$ cat config.mk
export PLATFORM = asap7
export DESIGN_NAME = uart_tx
export DESIGN_NICKNAME = d
export VERILOG_FILES = /design/src/rtl/uart_pkg.sv /design/src/rtl/parity_calc.sv /design/src/rtl/uart_tx.sv
export SDC_FILE = /design/constraint.sdc
export NUM_CORES = 1
export LEC_CHECK = 0
export ABC_AREA = 1
export ABC_CLOCK_PERIOD_IN_PS = 935
export BUFFER_PORTS_ARGS = -buffer_cell BUFx2_ASAP7_75t_R
export CAP_MARGIN = 20
export CORE_MARGIN = 0.75
export CORE_UTILIZATION = 35
export CORNER = WC
export DETAILED_ROUTE_END_ITERATION = 8
export GPL_ROUTABILITY_DRIVEN = 0
export GPL_TIMING_DRIVEN = 0
export HOLD_SLACK_MARGIN = 6.0
export SYNTH_ARGS = -nofsm -noshare
export SYNTH_HDL_FRONTEND = slang
export SYNTH_SLANG_ARGS = --single-unit
$ cat constraint.sdc
# times in ps, capacitances in fF
create_clock -name clk -period 935 [get_ports clk]
set_clock_uncertainty 15 [all_clocks]
set_input_delay 46.75 -clock clk [delete_from_list [all_inputs] [get_ports clk]]
set_output_delay 46.75 -clock clk [all_outputs]
set_load 1 [all_outputs]
$ cat src/rtl/uart_pkg.sv
// Shared UART definitions used by both the transmitter and the receiver.
//
// Contents:
//   uart_state_e : frame sequencing states (IDLE, START, DATA, PARITY, STOP)
//   par_typ_e    : parity type encoding (EVEN = 0, ODD = 1)
package uart_pkg;

    typedef enum logic [2:0] {
        StIdle   = 3'd0,
        StStart  = 3'd1,
        StData   = 3'd2,
        StParity = 3'd3,
        StStop   = 3'd4
    } uart_state_e;

    typedef enum logic {
        ParEven = 1'b0,
        ParOdd  = 1'b1
    } par_typ_e;

endpackage

$ cat src/rtl/parity_calc.sv
// Parity bit generator for a UART frame.
//
// Ports:
//   data    : payload whose parity is computed
//   par_typ : parity type (ParEven / ParOdd)
//   parity  : bit that makes the total count of ones even (ParEven) or odd (ParOdd)
module parity_calc
    import uart_pkg::*;
#(
    parameter int unsigned DATA_WIDTH = 8
) (
    input  logic [DATA_WIDTH-1:0] data,
    input  logic                  par_typ,
    output logic                  parity
);

    always_comb begin
        parity = (^data) ^ (par_typ == ParOdd);
    end

endmodule

$ cat src/rtl/uart_tx.sv
// UART transmitter: serialises one DATA_WIDTH payload per frame, one bit per clk cycle.
// Frame: start (0), data LSB first, optional parity, stop (1).
//
// Ports:
//   clk        : baud-rate clock
//   ARSTn      : asynchronous active-low reset
//   P_DATA     : parallel payload, latched on accept
//   DATA_VALID : frame request; accepted in IDLE or during the STOP cycle
//   PAR_EN     : append a parity bit (latched on accept)
//   PAR_TYP    : 0 = even, 1 = odd parity (latched on accept)
//   TX_OUT     : registered serial line, idle high
//   Busy       : registered, high while a frame is on the line
module uart_tx
    import uart_pkg::*;
#(
    parameter int unsigned DATA_WIDTH = 8
) (
    input  logic                  clk,
    input  logic                  ARSTn,
    input  logic [DATA_WIDTH-1:0] P_DATA,
    input  logic                  DATA_VALID,
    input  logic                  PAR_EN,
    input  logic                  PAR_TYP,
    output logic                  TX_OUT,
    output logic                  Busy
);

    localparam int unsigned        CntWidth = $clog2(DATA_WIDTH + 1);
    localparam logic [CntWidth-1:0] CntLast = CntWidth'(DATA_WIDTH - 1);

    uart_state_e           state_q, state_d;
    logic [CntWidth-1:0]   cnt_q, cnt_d;
    logic [DATA_WIDTH-1:0] data_q, data_d;
    logic                  par_en_q, par_en_d;
    logic                  par_typ_q, par_typ_d;
    logic                  tx_q, tx_d;
    logic                  busy_q, busy_d;
    logic                  accept;
    logic                  parity_bit;
    logic                  data_bit;

    parity_calc #(
        .DATA_WIDTH(DATA_WIDTH)
    ) u_parity_calc (
        .data    (data_q),
        .par_typ (par_typ_q),
        .parity  (parity_bit)
    );

    // A new frame may start from idle, or directly after the stop bit of the
    // current one so back-to-back frames carry no idle gap.
    assign accept = DATA_VALID && ((state_q == StIdle) || (state_q == StStop));

    // State, counter, latches and registered outputs all share one edge.
    always_ff @(posedge clk or negedge ARSTn) begin
        if (!ARSTn) begin
            state_q   <= StIdle;
            cnt_q     <= '0;
            data_q    <= '0;
            par_en_q  <= 1'b0;
            par_typ_q <= ParEven;
            tx_q      <= 1'b1;
            busy_q    <= 1'b0;
        end else begin
            state_q   <= state_d;
            cnt_q     <= cnt_d;
            data_q    <= data_d;
            par_en_q  <= par_en_d;
            par_typ_q <= par_typ_d;
            tx_q      <= tx_d;
            busy_q    <= busy_d;
        end
    end

    // Next-state logic.
    always_comb begin
        state_d   = state_q;
        cnt_d     = cnt_q;
        data_d    = data_q;
        par_en_d  = par_en_q;
        par_typ_d = par_typ_q;

        if (accept) begin
            data_d    = P_DATA;
            par_en_d  = PAR_EN;
            par_typ_d = PAR_TYP;
        end

        unique case (state_q)
            StIdle: begin
                if (accept) begin
                    state_d = StStart;
                end
            end
            StStart: begin
                state_d = StData;
                cnt_d   = '0;
            end
            StData: begin
                if (cnt_q == CntLast) begin
                    state_d = par_en_q ? StParity : StStop;
                end else begin
                    cnt_d = cnt_q + CntWidth'(1);
                end
            end
            StParity: begin
                state_d = StStop;
            end
            StStop: begin
                state_d = accept ? StStart : StIdle;
            end
            default: begin
                // Illegal encoding: fall back to idle on the next edge.
                state_d = StIdle;
            end
        endcase
    end

    // Serializer mux: select latched data bit addressed by the next counter value.
    always_comb begin
        data_bit = 1'b0;
        for (int unsigned i = 0; i < DATA_WIDTH; i++) begin
            if (cnt_d == CntWidth'(i)) begin
                data_bit = data_q[i];
            end
        end
    end

    // Output logic, evaluated on the next state so outputs register with the state.
    always_comb begin
        tx_d   = 1'b1;
        busy_d = 1'b0;
        unique case (state_d)
            StIdle: begin
                tx_d   = 1'b1;
                busy_d = 1'b0;
            end
            StStart: begin
                tx_d   = 1'b0;
                busy_d = 1'b1;
            end
            StData: begin
                tx_d   = data_bit;
                busy_d = 1'b1;
            end
            StParity: begin
                tx_d   = parity_bit;
                busy_d = 1'b1;
            end
            StStop: begin
                tx_d   = 1'b1;
                busy_d = 1'b1;
            end
            default: begin
                tx_d   = 1'b1;
                busy_d = 1'b0;
            end
        endcase
    end

    assign TX_OUT = tx_q;
    assign Busy   = busy_q;

endmodule

* Yosys cells after proc, flatten, opt, wreduce, memory -nomap -nowiden *
Cells that the tools add are included.

word-level totals
  register bits after elaboration = 19
  input port bits = 13
  output and inout bits = 2
  logic and storage cells = 48

operators by class
  add/sub/neg operators = 1
  equal/unequal tests = 16
  multiplexer cells = 17
  bitwise gates (word level) = 1
  reductions and logical operators = 6

operators with widths
  operator               number
  $eq A4 B3 Y1 const B   5
  $pmux W3 S5            1
  $eq A3 B2 Y1 const B   4
  $mux W1                10
  $mux W3                3
  $eq A4 B2 Y1 const B   2
  $pmux W4 S2            1
  $reduce_xor A8 Y1      1
  $eq A3 B1 Y1 const B   2
  $eq A3 B3 Y1 const B   2
  $add A4 B1 Y4 const B  1
  $eq A4 B1 Y1 const B   1
  $logic_not A4 Y1       1
  $mux W4                1
  $reduce_or A4 Y1       1
  $logic_not A3 Y1       1
  $pmux W1 S3            1
  $logic_and A1 B1 Y1    1
  $logic_or A1 B1 Y1     1
  $xor A1 B1 Y1          1

* Logic depth before layout (Yosys ltp) *
Gate-level depths: netlist (run 1).

  depth after elaboration = 13
  mapped depth = 11
  depth with buffers taken out = 10

* Modules after synthesis *
Synthesis (run 1) repeated with hierarchy kept, for this count alone.

unflattened totals
  cell total of the unflattened synthesis = 133
  area, all modules = 18.342 µm²

modules (own cells, without submodules)
  module       times used  cells each  area each (µm²)  seq. area each (µm²)
  uart_tx      1           109         15.382           7.203
  parity_calc  1           24          2.960            0.000

* Least setup slack after synthesis (run 1) *
OpenSTA, ideal clock, no wires.

  kind = register to register
  start point = register state_q[0]
  end point = register tx_q (netlist: TX_OUT)
  library setup time = 36.5 ps
  arrival = 406.2 ps
  data required time = 883.5 ps
  slack = 477.4 ps
  cell stages (with the launch flop) = 11
  buffers on the path = 0
  period minus slack after synthesis = 457.6 ps
  path through = DFFASRHQNx1 -> NAND2x2 -> NOR2x2 -> NAND2x1 -> NAND2x2 -> AOI21x1 -> INVx4 -> NAND2x1 -> AND2x2 -> NOR2x1 -> OAI21x1

between the ends
  word-level cells in the longest chain between the ends = 12
  elaborated cells on any way between the ends = 32
  classes of those cells = 14 x eq/ne; 14 x mux; 4 x reduce/logical

RTL lines
  item                                          line            RTL
  start: declaration                            uart_tx.sv:31   uart_state_e state_q, state_d;
  start signal: assignment                      uart_tx.sv:57   state_q <= StIdle;
  start signal: assignment                      uart_tx.sv:65   state_q <= state_d;
  $eq A3 B2 Y1 or $eq A3 B1 Y1 (tied branches)  uart_tx.sv:89   unique case (state_q)
  $pmux W4 S2 (*)                               uart_tx.sv:89
  via cnt_d[2]                                  uart_tx.sv:32   logic [CntWidth-1:0] cnt_q, cnt_d;
  $logic_not A4 Y1                              uart_tx.sv:123  if (cnt_d == CntWidth'(i)) begin
  $mux W1 (7 in a row)                          uart_tx.sv:123
  $mux W1 (*)                                   uart_tx.sv:123
  $pmux W1 S3 (*)                               uart_tx.sv:133  unique case (state_d)
  via tx_d                                      uart_tx.sv:36   logic tx_q, tx_d;
  end signal: assignment                        uart_tx.sv:70   tx_q <= tx_d;
  end: declaration                              uart_tx.sv:36

Mark *: on every way through the listed nets, which the timed path passes. The rest lies on a longest branch.
A chain may end at the register's enable or synchronous reset.

* Worst setup path in the final report (run 1) *
Same ends and word-level chain as after synthesis.

==> reports/summary.log, run 1 <==
qor: pwr.total_leakage_power 207 nW
qor: critical_path.cp-startpoint state_q[0]
qor: synthesis.postSynthRegisterBits 19
qor: floorplanning.die_outline_area 75.7 um2
qor: floorplanning.ios 15
qor: cts.clock-root-buffer BUFx2
qor: critical_path.cp.required 966 ps
qor: critical_path.critical_path_peak_fanout 6
qor: routing.num_vias 1138
qor: synthesis.synth_warnings 1
qor: flow_run.cap_viol_max_count 0
qor: cts.numClockSinks 19
qor: critical_path.slowest_delay 148 ps
qor: floorplanning.core.rowCount 26
qor: critical_path.timing.critical_path.cells NAND2x2, NOR2x2, NAND2x1, NAND2x2, AOI21x1, INVx4, NAND2x1, AND2x2, NOR2x1, OAI21x1
qor: synthesis.synth.top_cell.area_share 39.7%
qor: synthesis.yosys.cell_types.count 24
qor: placed_design.placement.io_buffers 14
qor: placed_design.placed_cells 210
qor: synthesis.avgSynthCellArea 0.144 um2
qor: cts.cts.reportedPaths.clkPinSlew 49 ps
qor: sta.clock.fmax 2050 MHz
qor: critical_path.reg2reg_from state_q[0]
qor: sta.post-route-min-period 488 ps
qor: critical_path.worst_setup_path_end_kind flip-flop
qor: critical_path.critical_path.slowest_cell DFFASRHQNx1
qor: critical_path.timing.critical_path.from_type flip-flop
qor: cts.post_cts.repair.setup_buffers 0
qor: synthesis.ys.flop_type DFFASRHQNx1
qor: critical_path.path_buf_inv 1
qor: sta.finalSetupViolCount 0
qor: sta.timing.max_slew.rel_slack 60.2%
qor: synthesis.synth.yosys.seq_area_share 39.7%
qor: worst_hold_path.min-delay-path-class primary input to flip-flop
qor: synthesis.synth_cells 126
qor: pwr.peakVddDrop 0.000974 V
qor: sta.rsz0062_at_grt no
qor: layout.stdcell_count 229
qor: critical_path.reg2reg_setup_slack 447 ps
qor: layout.fillerInstances 252
qor: routing.drt_first_pass_iters 2
qor: sta.setup_total_negative_slack 0 ps
qor: critical_path.cpLargestDelayFamily simple AND/OR/NAND/NOR gates
qor: sta.maxSlewViolCount 0
qor: critical_path.r2r-end TX_OUT
qor: synthesis.synthTopCellsByArea DFFASRHQNx1 (40%), NOR2x1 (7.2%), XOR2x2 (7.1%), NAND2x1 (5.8%), OAI21x1 (5.8%)
qor: sta.hold_violations_final 0
qor: pwr.report.power.total 0.114 mW
qor: layout.antenna_cells 0
qor: synthesis.yosys.area.top_type DFFASRHQNx1
qor: routing.wirelength_m2 114 um
qor: cts.cts_htree_levels 1
qor: synthesis.post_synth_most_frequent_cells DFFASRHQNx1 (19), INVx1 (15), NOR2x1 (15), NAND2x1 (12), AO21x1 (11)
qor: floorplanning.initial_core_util 36.0%
qor: cts.cts_tree done
qor: layout.utilization 45.3%
qor: placed_design.place_hpwl 217 um
qor: synthesis.synthesis.area 18.1 um2
qor: global_routing.grt_remaining_overflow 0
qor: routing.drt-wirelength-per-cell 1.19 um
qor: layout.final_layout_size_suffix_gt1_share 34.5%
qor: synthesis.yosysMostFrequentCell DFFASRHQNx1
qor: routing.wl_m3 138 um
qor: synthesis.synthArstFlopShare 100%
qor: critical_path.path_depth 10
qor: layout.layout.nets 191
qor: routing.drtAntennaViolNets 0
qor: cts.clk-insertion-delay-late 67 ps
qor: cts.cts-resized-gates 0
qor: global_routing.grt.total_usage 4.87%
qor: critical_path.crit_path_end TX_OUT
qor: global_routing.largest_net_degree_at_the_start_of_global_routing 19
qor: routing.vias_per_cell 4.97
qor: critical_path.critical_path_class flip-flop to flip-flop
qor: routing.wirelength 272 um
qor: pwr.power.density 5010 nW/um2
qor: cts.clock_path_buffers 2
qor: run_status.outcome finished, final reports clean
qor: global_routing.first_pass_grt_wire_length 475 um
qor: floorplanning.fp.coreArea 50.4 um2
qor: sta.worst_hold_slack 12.3 ps
qor: critical_path.worst_reg2reg_path_length_in_cells 10
qor: routing.detailroute.wirelength.m4 13 um
qor: cts.cts_inserted_buffers 3
qor: sta.final_min_period_over_clock_period 52.2%
qor: global_routing.grt_pass1_vias 1168
qor: routing.drc 0
qor: floorplanning.die_w 8.70 um
qor: critical_path.cp.arrival 519 ps
qor: floorplanning.die_h 8.70 um
qor: cts.cts_hold_buffers 15
qor: layout.synthToLayoutAreaGrowth 26.0%
qor: routing.drt_iter0_drc 24
qor: sta.worst-slew-pin-transition 127 ps
-- stage by stage --
| step | setup slack (ps) | area, um2 |
|---|---|---|
| floorplan | 477 | 18.9 |
| global placement | 456 | 21.5 |
| detailed placement | 447 | 21.5 |
| CTS | 446 | 22.8 |
| global route | 430 | 22.8 |
| finish | 447 | 22.8 |
-- state kept, by name (all words and copies together) (netlist names) --
| name | cells |
|---|---|
| data_q | 8 |
| cnt_q | 4 |
| state_q | 3 |
| Busy | 1 |
| TX_OUT | 1 |
| par_en_q | 1 |
| par_typ_q | 1 |
-- worst min path at each step --
| stage | start | endpoint | cells past startpoint |
|---|---|---|---|
| floorplan | ARSTn | TX_OUT | 0 |
| global placement | ARSTn | state_q[1] | 1 |
| detailed placement | ARSTn | state_q[1] | 1 |
| CTS | P_DATA[4] | data_q[4] | 3 |
| global route | P_DATA[7] | data_q[7] | 3 |
| finish | P_DATA[5] | data_q[5] | 3 |
-- logic make-up (layout without fill, tap and decap cells) --
logic type / count (synthesis) / after routing / share of synthesized area (%)
compound gates: 30 / 30 / 18.0
flops: 19 / 19 / 39.7
buf+inv: 22 / 55 / 7.64
xor+xnor: 9 / 9 / 7.96
other cells: 1 / 19 / 0.241
simple gates: 45 / 45 / 26.4
-- cells in the final DEF, fill, tap and decap left out --
cell type / count
OA21x2: 2
AND3x1: 1
OR3x1: 1
AO31x2: 1
XOR2x2: 8
AOI21x1: 7
DFFASRHQNx1: 19
TIEHIx1: 19
NAND3x1: 6
BUFx2: 35
NOR2x2: 2
BUFx12f: 1
OAI21x1: 9
NAND2x1: 12
AND2x2: 3
INVx1: 15
NOR3x1: 1
INVx4: 1
NAND2x2: 4
INVx2: 2
NOR2x1: 15
AO21x1: 11
XNOR2x2: 1
INVx6: 1
-- area by class of cell --
type	instances	area, um2	area share [%]
buffer	3	0.408	1.79
clock buffer	4	0.292	1.28
inverter	19	0.977	4.28
multi-input combinational	84	9.51	41.6
sequential	19	7.20	31.5
tap	52	1.52	6.64
tie	19	0.831	3.64
timing repair buffer	29	2.11	9.25
-- report_power, final --
part | switching [mW] | internal, mW | total, mW
Clock | 0.00553 | 0.00339 | 0.00893
Combinational | 0.0298 | 0.0390 | 0.0689
Sequential | 0.00899 | 0.0275 | 0.0365
-- layer usage --
layer  vias up  share of wire, %  track usage (%)
M4          11               4.8             1.03
M3          37                51             10.1
M2         613                42             10.8
M5           0               2.6             1.59
M6           0                 0                0
M7           -                 0                0
M1         477                 -                -
-- worst reg2reg max path, stage delays in order (launching register included) --
cell and delay [ps]:
DFFASRHQNx1 148, NAND2x2 44, NOR2x2 35, NAND2x1 35
NAND2x2 20, AOI21x1 56, INVx4 27, NAND2x1 18
AND2x2 33, NOR2x1 18, OAI21x1 20
Note: power is estimated with default switching activity, not from simulation.
==> run 2, diff against run 1 <==
--- a/config.mk
+++ b/config.mk
@@ -6,7 +6,7 @@
 export NUM_CORES = 1
 export LEC_CHECK = 0
 export ABC_AREA = 1
-export ABC_CLOCK_PERIOD_IN_PS = 935
+export ABC_CLOCK_PERIOD_IN_PS = 510
 export BUFFER_PORTS_ARGS = -buffer_cell BUFx2_ASAP7_75t_R
 export CAP_MARGIN = 20
 export CORE_MARGIN = 0.75
==> constraint.sdc (replaced) <==
# times in ps, capacitances in fF
create_clock -name clk -period 510 [get_ports clk]
set_clock_uncertainty 15 [all_clocks]
set_input_delay 25.5 -clock clk [delete_from_list [all_inputs] [get_ports clk]]
set_output_delay 25.5 -clock clk [all_outputs]
set_load 1 [all_outputs]
==> reports/summary.log, run 2 (synthesis gave the netlist of run 1 again) <==
qor: critical_path.r2r-end TX_OUT
qor: critical_path.critical_path.slowest_cell DFFASRHQNx1
qor: critical_path.crit_path_end TX_OUT
qor: worst_hold_path.min-delay-path-class primary input to flip-flop
qor: layout.postLayoutCellArea 23.5 um2 [+2.9%]
qor: sta.finalSetupViolCount 0 [unchanged]
qor: routing.drtAntennaViolNets 0 [unchanged]
qor: cts.cts_hold_buffers 24 [+9]
qor: floorplanning.die_outline_area 75.7 um2 [unchanged]
qor: routing.wirelength_m2 112 um [-1.8%]
qor: sta.setup_total_negative_slack 0 ps [unchanged]
qor: floorplanning.fp.coreArea 50.4 um2 [unchanged]
qor: routing.drt-wirelength-per-cell 1.16 um [-2.4%]
qor: pwr.fraction_of_power_consumed_by_combinational_cells 60.4% [about the same]
qor: layout.flip_flop_count_of_the_largest_register_all_copies_and_words_added 8 [unchanged]
qor: critical_path.critical_path_peak_fanout 6 [unchanged]
qor: layout.largest_register data_q
qor: cts.clock-root-buffer BUFx2
qor: sta.timing.final.ws_setup 21.7 ps [-425 ps]
qor: global_routing.largest_net_degree_at_the_start_of_global_routing 20 [+1]
qor: placed_design.placement.io_buffers 14 [unchanged]
qor: critical_path.cp.arrival 519 ps [about the same]
qor: critical_path.cp.required 541 ps [-425 ps]
qor: floorplanning.die_w 8.70 um [unchanged]
qor: layout.layout.cells.most_common BUFx2
qor: placed_design.place_ws 21.8 ps [-425 ps]
qor: routing.drt_first_pass_iters 2 [unchanged]
qor: pwr.power.density 8960 nW/um2 [+79%]
qor: critical_path.reg2reg_from state_q[0]
qor: sta.worst-slew-pin-transition 129 ps [+1.32 ps]
qor: cts.clock_path_buffers 2 [unchanged]
qor: sta.maxSlewViolCount 0 [unchanged]
qor: placed_design.dpl_cell_area 21.5 um2 [unchanged]
qor: pwr.power_switching_share 38.7% [about the same]
qor: routing.drc 0 [unchanged]
qor: critical_path.timing.critical_path.from_type flip-flop
qor: layout.antenna_cells 0 [unchanged]
qor: pwr.total_leakage_power 216 nW [+4.1%]
qor: pwr.intPower 0.129 mW [+84%]
qor: global_routing.first_pass_grt_wire_length 487 um [+2.5%]
qor: critical_path.critical_path_class flip-flop to flip-flop
qor: cts.cts_tree done
qor: routing.wl_m3 143 um [+3.6%]
qor: routing.vias_per_cell 4.97 [about the same]
qor: flow_run.cap_viol_max_count 0 [unchanged]
qor: routing.drt_iter0_drc 28 [+17%]
qor: sta.timing.max_slew.rel_slack 59.8% [-0.41 points]
qor: floorplanning.ios 15 [unchanged]
qor: cts.numClockSinks 19 [unchanged]
qor: cts.cts_inserted_buffers 3 [unchanged]
qor: global_routing.grt_pass1_vias 1225 [+4.9%]
qor: floorplanning.die_h 8.70 um [unchanged]
qor: pwr.power_frac_clock 7.8% [about the same]
qor: worst_hold_path.startpoint_of_the_worst_hold_path PAR_TYP
qor: layout.synthToLayoutAreaGrowth 29.6%
qor: routing.num_vias 1182 [+3.9%]
qor: critical_path.reg2reg_setup_slack 22 ps [-425 ps]
qor: sta.post-route-min-period 488 ps [-0.101 ps]
qor: sta.clock.fmax 2050 MHz [about the same]
qor: sta.final_min_period_over_clock_period 95.7% [+44 points]
qor: layout.final_layout_size_suffix_gt1_share 37.6% [+3.2 points]
qor: routing.wirelength 276 um [+1.5%]
qor: sta.hold_violations_final 0 [unchanged]
qor: critical_path.slowest_delay 148 ps [about the same]
qor: pwr.peakVddDrop 0.00179 V [+83%]
qor: critical_path.cp-startpoint state_q[0]
qor: layout.layout.nets 200 [+4.7%]
qor: pwr.seq_power_share 31.8% [about the same]
qor: cts.cts-resized-gates 0 [unchanged]
qor: run_status.outcome finished, final reports clean
qor: critical_path.worst_setup_path_end_kind flip-flop
qor: cts.post_cts.repair.setup_buffers 0 [unchanged]
qor: critical_path.timing.critical_path.cells NAND2x2, NOR2x2, NAND2x1, NAND2x2, AOI21x1, INVx4, NAND2x1, AND2x2, NOR2x1, OAI21x1
qor: global_routing.grt_remaining_overflow 0 [unchanged]
qor: cts.cts_htree_levels 1 [unchanged]
qor: routing.detailroute.wirelength.m4 13 um [unchanged]
qor: global_routing.grt.total_usage 4.95% [+0.086 points]
qor: pwr.switching_component_of_the_power 0.0815 mW [+84%]
qor: critical_path.worst_reg2reg_path_length_in_cells 10 [unchanged]
qor: placed_design.place_hpwl 217 um [unchanged]
qor: floorplanning.core.rowCount 26 [unchanged]
qor: layout.biggest_regs data_q x8, cnt_q x4, state_q x3
qor: floorplanning.initial_core_util 36.0% [unchanged]
qor: cts.cts.reportedPaths.clkPinSlew 50 ps [about the same]
qor: sta.rsz0062_at_grt no
qor: cts.clk-insertion-delay-late 67 ps [about the same]
qor: layout.layout_common_cells BUFx2 (44), DFFASRHQNx1 (19), TIEHIx1 (19)
[run 2: cell types whose count changed in the layout (fill, tap and decap cells not counted)]
cell / previous run / this run
BUFx2: 35 / 44
[run 2: through the flow]
step / cells / power [mW] / hold slack [ps] / utilization (%)
floorplan: 144 / 0.181 / -32.3 / -
global placement: 210 / 0.193 / 36.5 / 42.6
detailed placement: 210 / 0.194 / 38.2 / 42.6
CTS: 238 / 0.212 / 15.4 / 46.6
global route: 238 / 0.221 / 12.4 / 46.6
finish: 238 / 0.211 / 16.9 / 46.6
[run 2: cell type report]
cell class	instances	area, um2
plain buffers	3	0.408
multi-input cells	84	9.51
clock buffers	4	0.292
repair buffers	38	2.77
tie cells	19	0.831
fillers	253	26.9
inverters	19	0.977
flip-flops and latches	19	7.20
well taps	52	1.52
[run 2: worst min-delay path by stage]
| stage | cells past startpoint | endpoint | slack, ps |
|---|---|---|---|
| after global routing | 4 | data_q[2] | 12 |
| after detailed placement | 1 | state_q[1] | 38 |
| after CTS | 4 | data_q[4] | 15 |
| after global placement | 1 | state_q[1] | 36 |
| after floorplan | 0 | TX_OUT | -32 |
| final | 4 | par_typ_q | 17 |
[run 2: critical path, delay by kind of cell (launching register included)]
kind | cells | cell delay, ps
buffers and inverters | 1 | 26
AOI/OAI and AO/OA | 2 | 75
and+or+nand+nor | 7 | 201
DFF | 1 | 148
[run 2: power by group through the flow]
stage	registers [mW]	clock network [mW]	logic (mW)
2_1_floorplan	0.0661	0	0.115
3_3_place_gp	0.0680	0	0.125
3_5_place_dp	0.0682	0	0.126
4_1_cts	0.0672	0.0168	0.128
5_1_grt	0.0683	0.0181	0.135
6_report	0.0669	0.0164	0.127
[run 2: per-layer routing]
layer | part of all wire (%) | global-route usage (%) | up-vias
M4 | 4.7 | 1.03 | 11
M2 | 41 | 10.7 | 641
M1 | - | - | 495
M6 | 0 | 0 | 0
M5 | 2.2 | 1.48 | 0
M3 | 52 | 10.6 | 35
M7 | 0 | 0 | -
==> run 3, diff against run 2 <==
--- a/config.mk
+++ b/config.mk
@@ -5,12 +5,11 @@
 export SDC_FILE = /design/constraint.sdc
 export NUM_CORES = 1
 export LEC_CHECK = 0
-export ABC_AREA = 1
 export ABC_CLOCK_PERIOD_IN_PS = 510
 export BUFFER_PORTS_ARGS = -buffer_cell BUFx2_ASAP7_75t_R
 export CAP_MARGIN = 20
 export CORE_MARGIN = 0.75
-export CORE_UTILIZATION = 35
+export CORE_UTILIZATION = 40
 export CORNER = WC
 export DETAILED_ROUTE_END_ITERATION = 8
 export GPL_ROUTABILITY_DRIVEN = 0
==> reports/summary.log, run 3 <==
qor: critical_path.cp.required 560 ps [+19 ps]
qor: critical_path.slowest_delay 134 ps [-13 ps]
qor: critical_path.critical_path_class flip-flop to flip-flop
qor: flow_run.cap_viol_max_count 0 [unchanged]
qor: cts.cts-resized-gates 0 [unchanged]
qor: global_routing.grt.total_usage 6.47% [+1.5 points]
qor: global_routing.largest_net_degree_at_the_start_of_global_routing 20 [unchanged]
qor: routing.drt_iter0_drc 19 [-32%]
qor: layout.antenna_cells 0 [unchanged]
qor: sta.post-route-min-period 470 ps [-18.1 ps]
qor: synthesis.avgSynthCellArea 0.150 um2 [+4.3%]
qor: pwr.intPower 0.137 mW [+6.6%]
qor: sta.clock.fmax 2130 MHz [+3.8%]
qor: sta.rsz0062_at_grt no
qor: layout.layout.nets 179 [-11%]
qor: placed_design.place_hpwl 205 um [-5.4%]
qor: global_routing.grt_pass1_vias 1153 [-5.9%]
qor: floorplanning.initial_core_util 40.9% [+5.0 points]
qor: sta.setup_total_negative_slack 0 ps [unchanged]
qor: critical_path.timing.critical_path.cells INVx3, OR3x2, OR4x1, AND4x1, OA211x2, OR3x1
qor: global_routing.first_pass_grt_wire_length 489 um [+0.41%]
qor: routing.wirelength 281 um [+1.8%]
qor: layout.largest_register data_q
qor: worst_hold_path.min-delay-path-class primary input to flip-flop
qor: layout.fillerInstances 227 [-10%]
qor: pwr.total_leakage_power 178 nW [-18%]
qor: sta.final_min_period_over_clock_period 92.2% [-3.5 points]
qor: floorplanning.ios 15 [unchanged]
qor: routing.drc 0 [unchanged]
qor: routing.drt-wirelength-per-cell 1.33 um [+15%]
qor: synthesis.synthesis.area 15.9 um2 [-12%]
qor: pwr.seq_power_share 33.7% [+1.9 points]
qor: synthesis.synth.yosys.seq_area_share 45.2% [+5.5 points]
qor: cts.numClockSinks 19 [unchanged]
qor: sta.timing.max_slew.rel_slack 60.0% [+0.16 points]
qor: layout.layout_common_cells BUFx2 (45), DFFASRHQNx1 (19), TIEHIx1 (19)
qor: cts.cts_inserted_buffers 3 [unchanged]
qor: synthesis.synthTopCellsByArea DFFASRHQNx1 (45%), XNOR2x2 (6.0%), OA211x2 (5.1%), AO21x1 (4.9%), NOR2x1 (4.9%)
qor: pwr.switching_component_of_the_power 0.0810 mW [-0.62%]
qor: sta.worst_hold_slack 13.9 ps [-3.03 ps]
qor: synthesis.ys.flop_type DFFASRHQNx1
qor: pwr.power_switching_share 37.1% [-1.6 points]
qor: layout.synthToLayoutAreaGrowth 32.1%
qor: pwr.power_frac_clock 7.5% [-0.3 points]
qor: synthesis.yosys.cell_types.count 28 [+17%]
qor: critical_path.timing.critical_path.from_type flip-flop
qor: pwr.power.density 10400 nW/um2 [+16%]
qor: floorplanning.die_outline_area 61.0 um2 [-19%]
qor: sta.worst-slew-pin-transition 128 ps [-0.520 ps]
qor: cts.cts_htree_levels 1 [unchanged]
qor: floorplanning.core.rowCount 23 [-12%]
qor: synthesis.yosysMostFrequentCell DFFASRHQNx1
qor: cts.cts_tree done
qor: floorplanning.fp.coreArea 38.9 um2 [-23%]
qor: cts.cts.reportedPaths.clkPinSlew 48 ps [-2 ps]
qor: floorplanning.die_h 7.81 um [-10%]
qor: synthesis.yosys.area.top_type DFFASRHQNx1
qor: synthesis.synth.top_cell.area_share 45.2% [+5.5 points]
qor: layout.biggest_regs data_q x8, cnt_q x4, state_q x3
qor: layout.flip_flop_count_of_the_largest_register_all_copies_and_words_added 8 [unchanged]
qor: synthesis.post_synth_most_frequent_cells DFFASRHQNx1 (19), INVx1 (10), AO21x1 (9), NOR2x1 (9), OA211x2 (7)
qor: synthesis.synth_cells 106 [-16%]
qor: placed_design.placement.io_buffers 14 [unchanged]
qor: critical_path.critical_path.slowest_cell DFFASRHQNx1
qor: sta.finalSetupViolCount 0 [unchanged]
qor: sta.maxSlewViolCount 0 [unchanged]
qor: pwr.peakVddDrop 0.00351 V [+97%]
qor: layout.final_layout_size_suffix_gt1_share 41.8% [+4.2 points]
qor: floorplanning.die_w 7.81 um [-10%]
qor: routing.drtAntennaViolNets 0 [unchanged]
qor: cts.clock_path_buffers 2 [unchanged]
qor: cts.clock-root-buffer BUFx2
qor: synthesis.postSynthRegisterBits 19 [unchanged]
qor: pwr.fraction_of_power_consumed_by_combinational_cells 58.8% [-1.6 points]
qor: global_routing.grt_remaining_overflow 0 [unchanged]
qor: layout.layout.cells.most_common BUFx2
qor: critical_path.worst_setup_path_end_kind flip-flop
qor: synthesis.synthArstFlopShare 100% [unchanged]
qor: routing.drt_first_pass_iters 4 [+2]
qor: critical_path.cp.arrival 521 ps [about the same]
qor: routing.num_vias 1191 [+0.76%]
qor: sta.hold_violations_final 0 [unchanged]
qor: synthesis.synth_warnings 1 [unchanged]
qor: critical_path.critical_path_peak_fanout 7 [+1]
qor: run_status.outcome finished, final reports clean
qor: routing.vias_per_cell 5.64 [+14%]
qor: cts.clk-insertion-delay-late 67 ps [about the same]
run 3: final cells by class:
type | count | area (um2) | area share (%)
multi-input cells | 68 | 7.70 | 36.6
plain buffers | 4 | 0.292 | 1.39
inverters | 14 | 0.685 | 3.26
flip-flops and latches | 19 | 7.20 | 34.2
repair buffers | 37 | 2.70 | 12.8
tie cells | 19 | 0.831 | 3.95
well taps | 46 | 1.34 | 6.38
clock buffers | 4 | 0.292 | 1.39
run 3: path summary, 6_finish.rpt:
check                                start         end  slack, ps  depth (start not counted)
worst max-delay path            state_q[0]      TX_OUT         40                          6
max in group asynchronous            ARSTn      TX_OUT        388                          4
min in group asynchronous            ARSTn   data_q[7]         19                          4
worst max register to register  state_q[0]      TX_OUT         40                          6
worst min register to register   data_q[0]   data_q[0]        102                          2
worst min-delay path            DATA_VALID  state_q[0]         14                          4
run 3: logic make-up after synthesis:
logic type	after synthesis	synth area share [%]
AO/OA/AOI/OAI	29	21.5
XOR/XNOR	9	9.07
buffers and inverters	18	6.14
flip-flops	19	45.2
other	1	0.275
AND/OR/NAND/NOR	30	17.8
run 3: repair_timing:
item                      in CTS  in global routing
hold buffers                  23                  0
hold endpoints to repair      29                  0
setup buffers                  0                  0
run 3: metal layers:
metal	share of wire (%)	up-vias	global-route usage [%]	routed length [um]
M7	0	-	0	0
M6	0	0	0	0
M5	3.2	0	2.36	9
M4	5.7	13	1.40	16
M3	54	49	14.0	151
M2	37	661	13.6	104
M1	-	468	-	-
run 3: power by group through the flow:
stage / clock, mW / sequential (mW) / combinational [mW]
after global placement: 0 / 0.0746 / 0.126
after CTS: 0.0172 / 0.0738 / 0.129
after floorplan: 0 / 0.0721 / 0.115
final: 0.0165 / 0.0735 / 0.128
after global routing: 0.0181 / 0.0752 / 0.136
after detailed placement: 0 / 0.0749 / 0.127
run 3: worst max-delay path, delay by kind of cell (launching register included):
family          cells  cell delay (ps)
compound gates      1               55
simple gates        4              234
buf+inv             1               29
flops               1              134
run 3: through the flow:
step	cell area, um2	setup slack [ps]	cells	utilization, %	power (mW)
finish	21.0	39.7	211	54.1	0.218
global route	21.0	23.7	211	54.1	0.229
CTS	21.0	40.0	211	54.1	0.220
detailed placement	19.1	45.3	184	49.0	0.201
global placement	19.1	45.8	184	49.0	0.200
floorplan	16.7	71.0	124	-	0.187
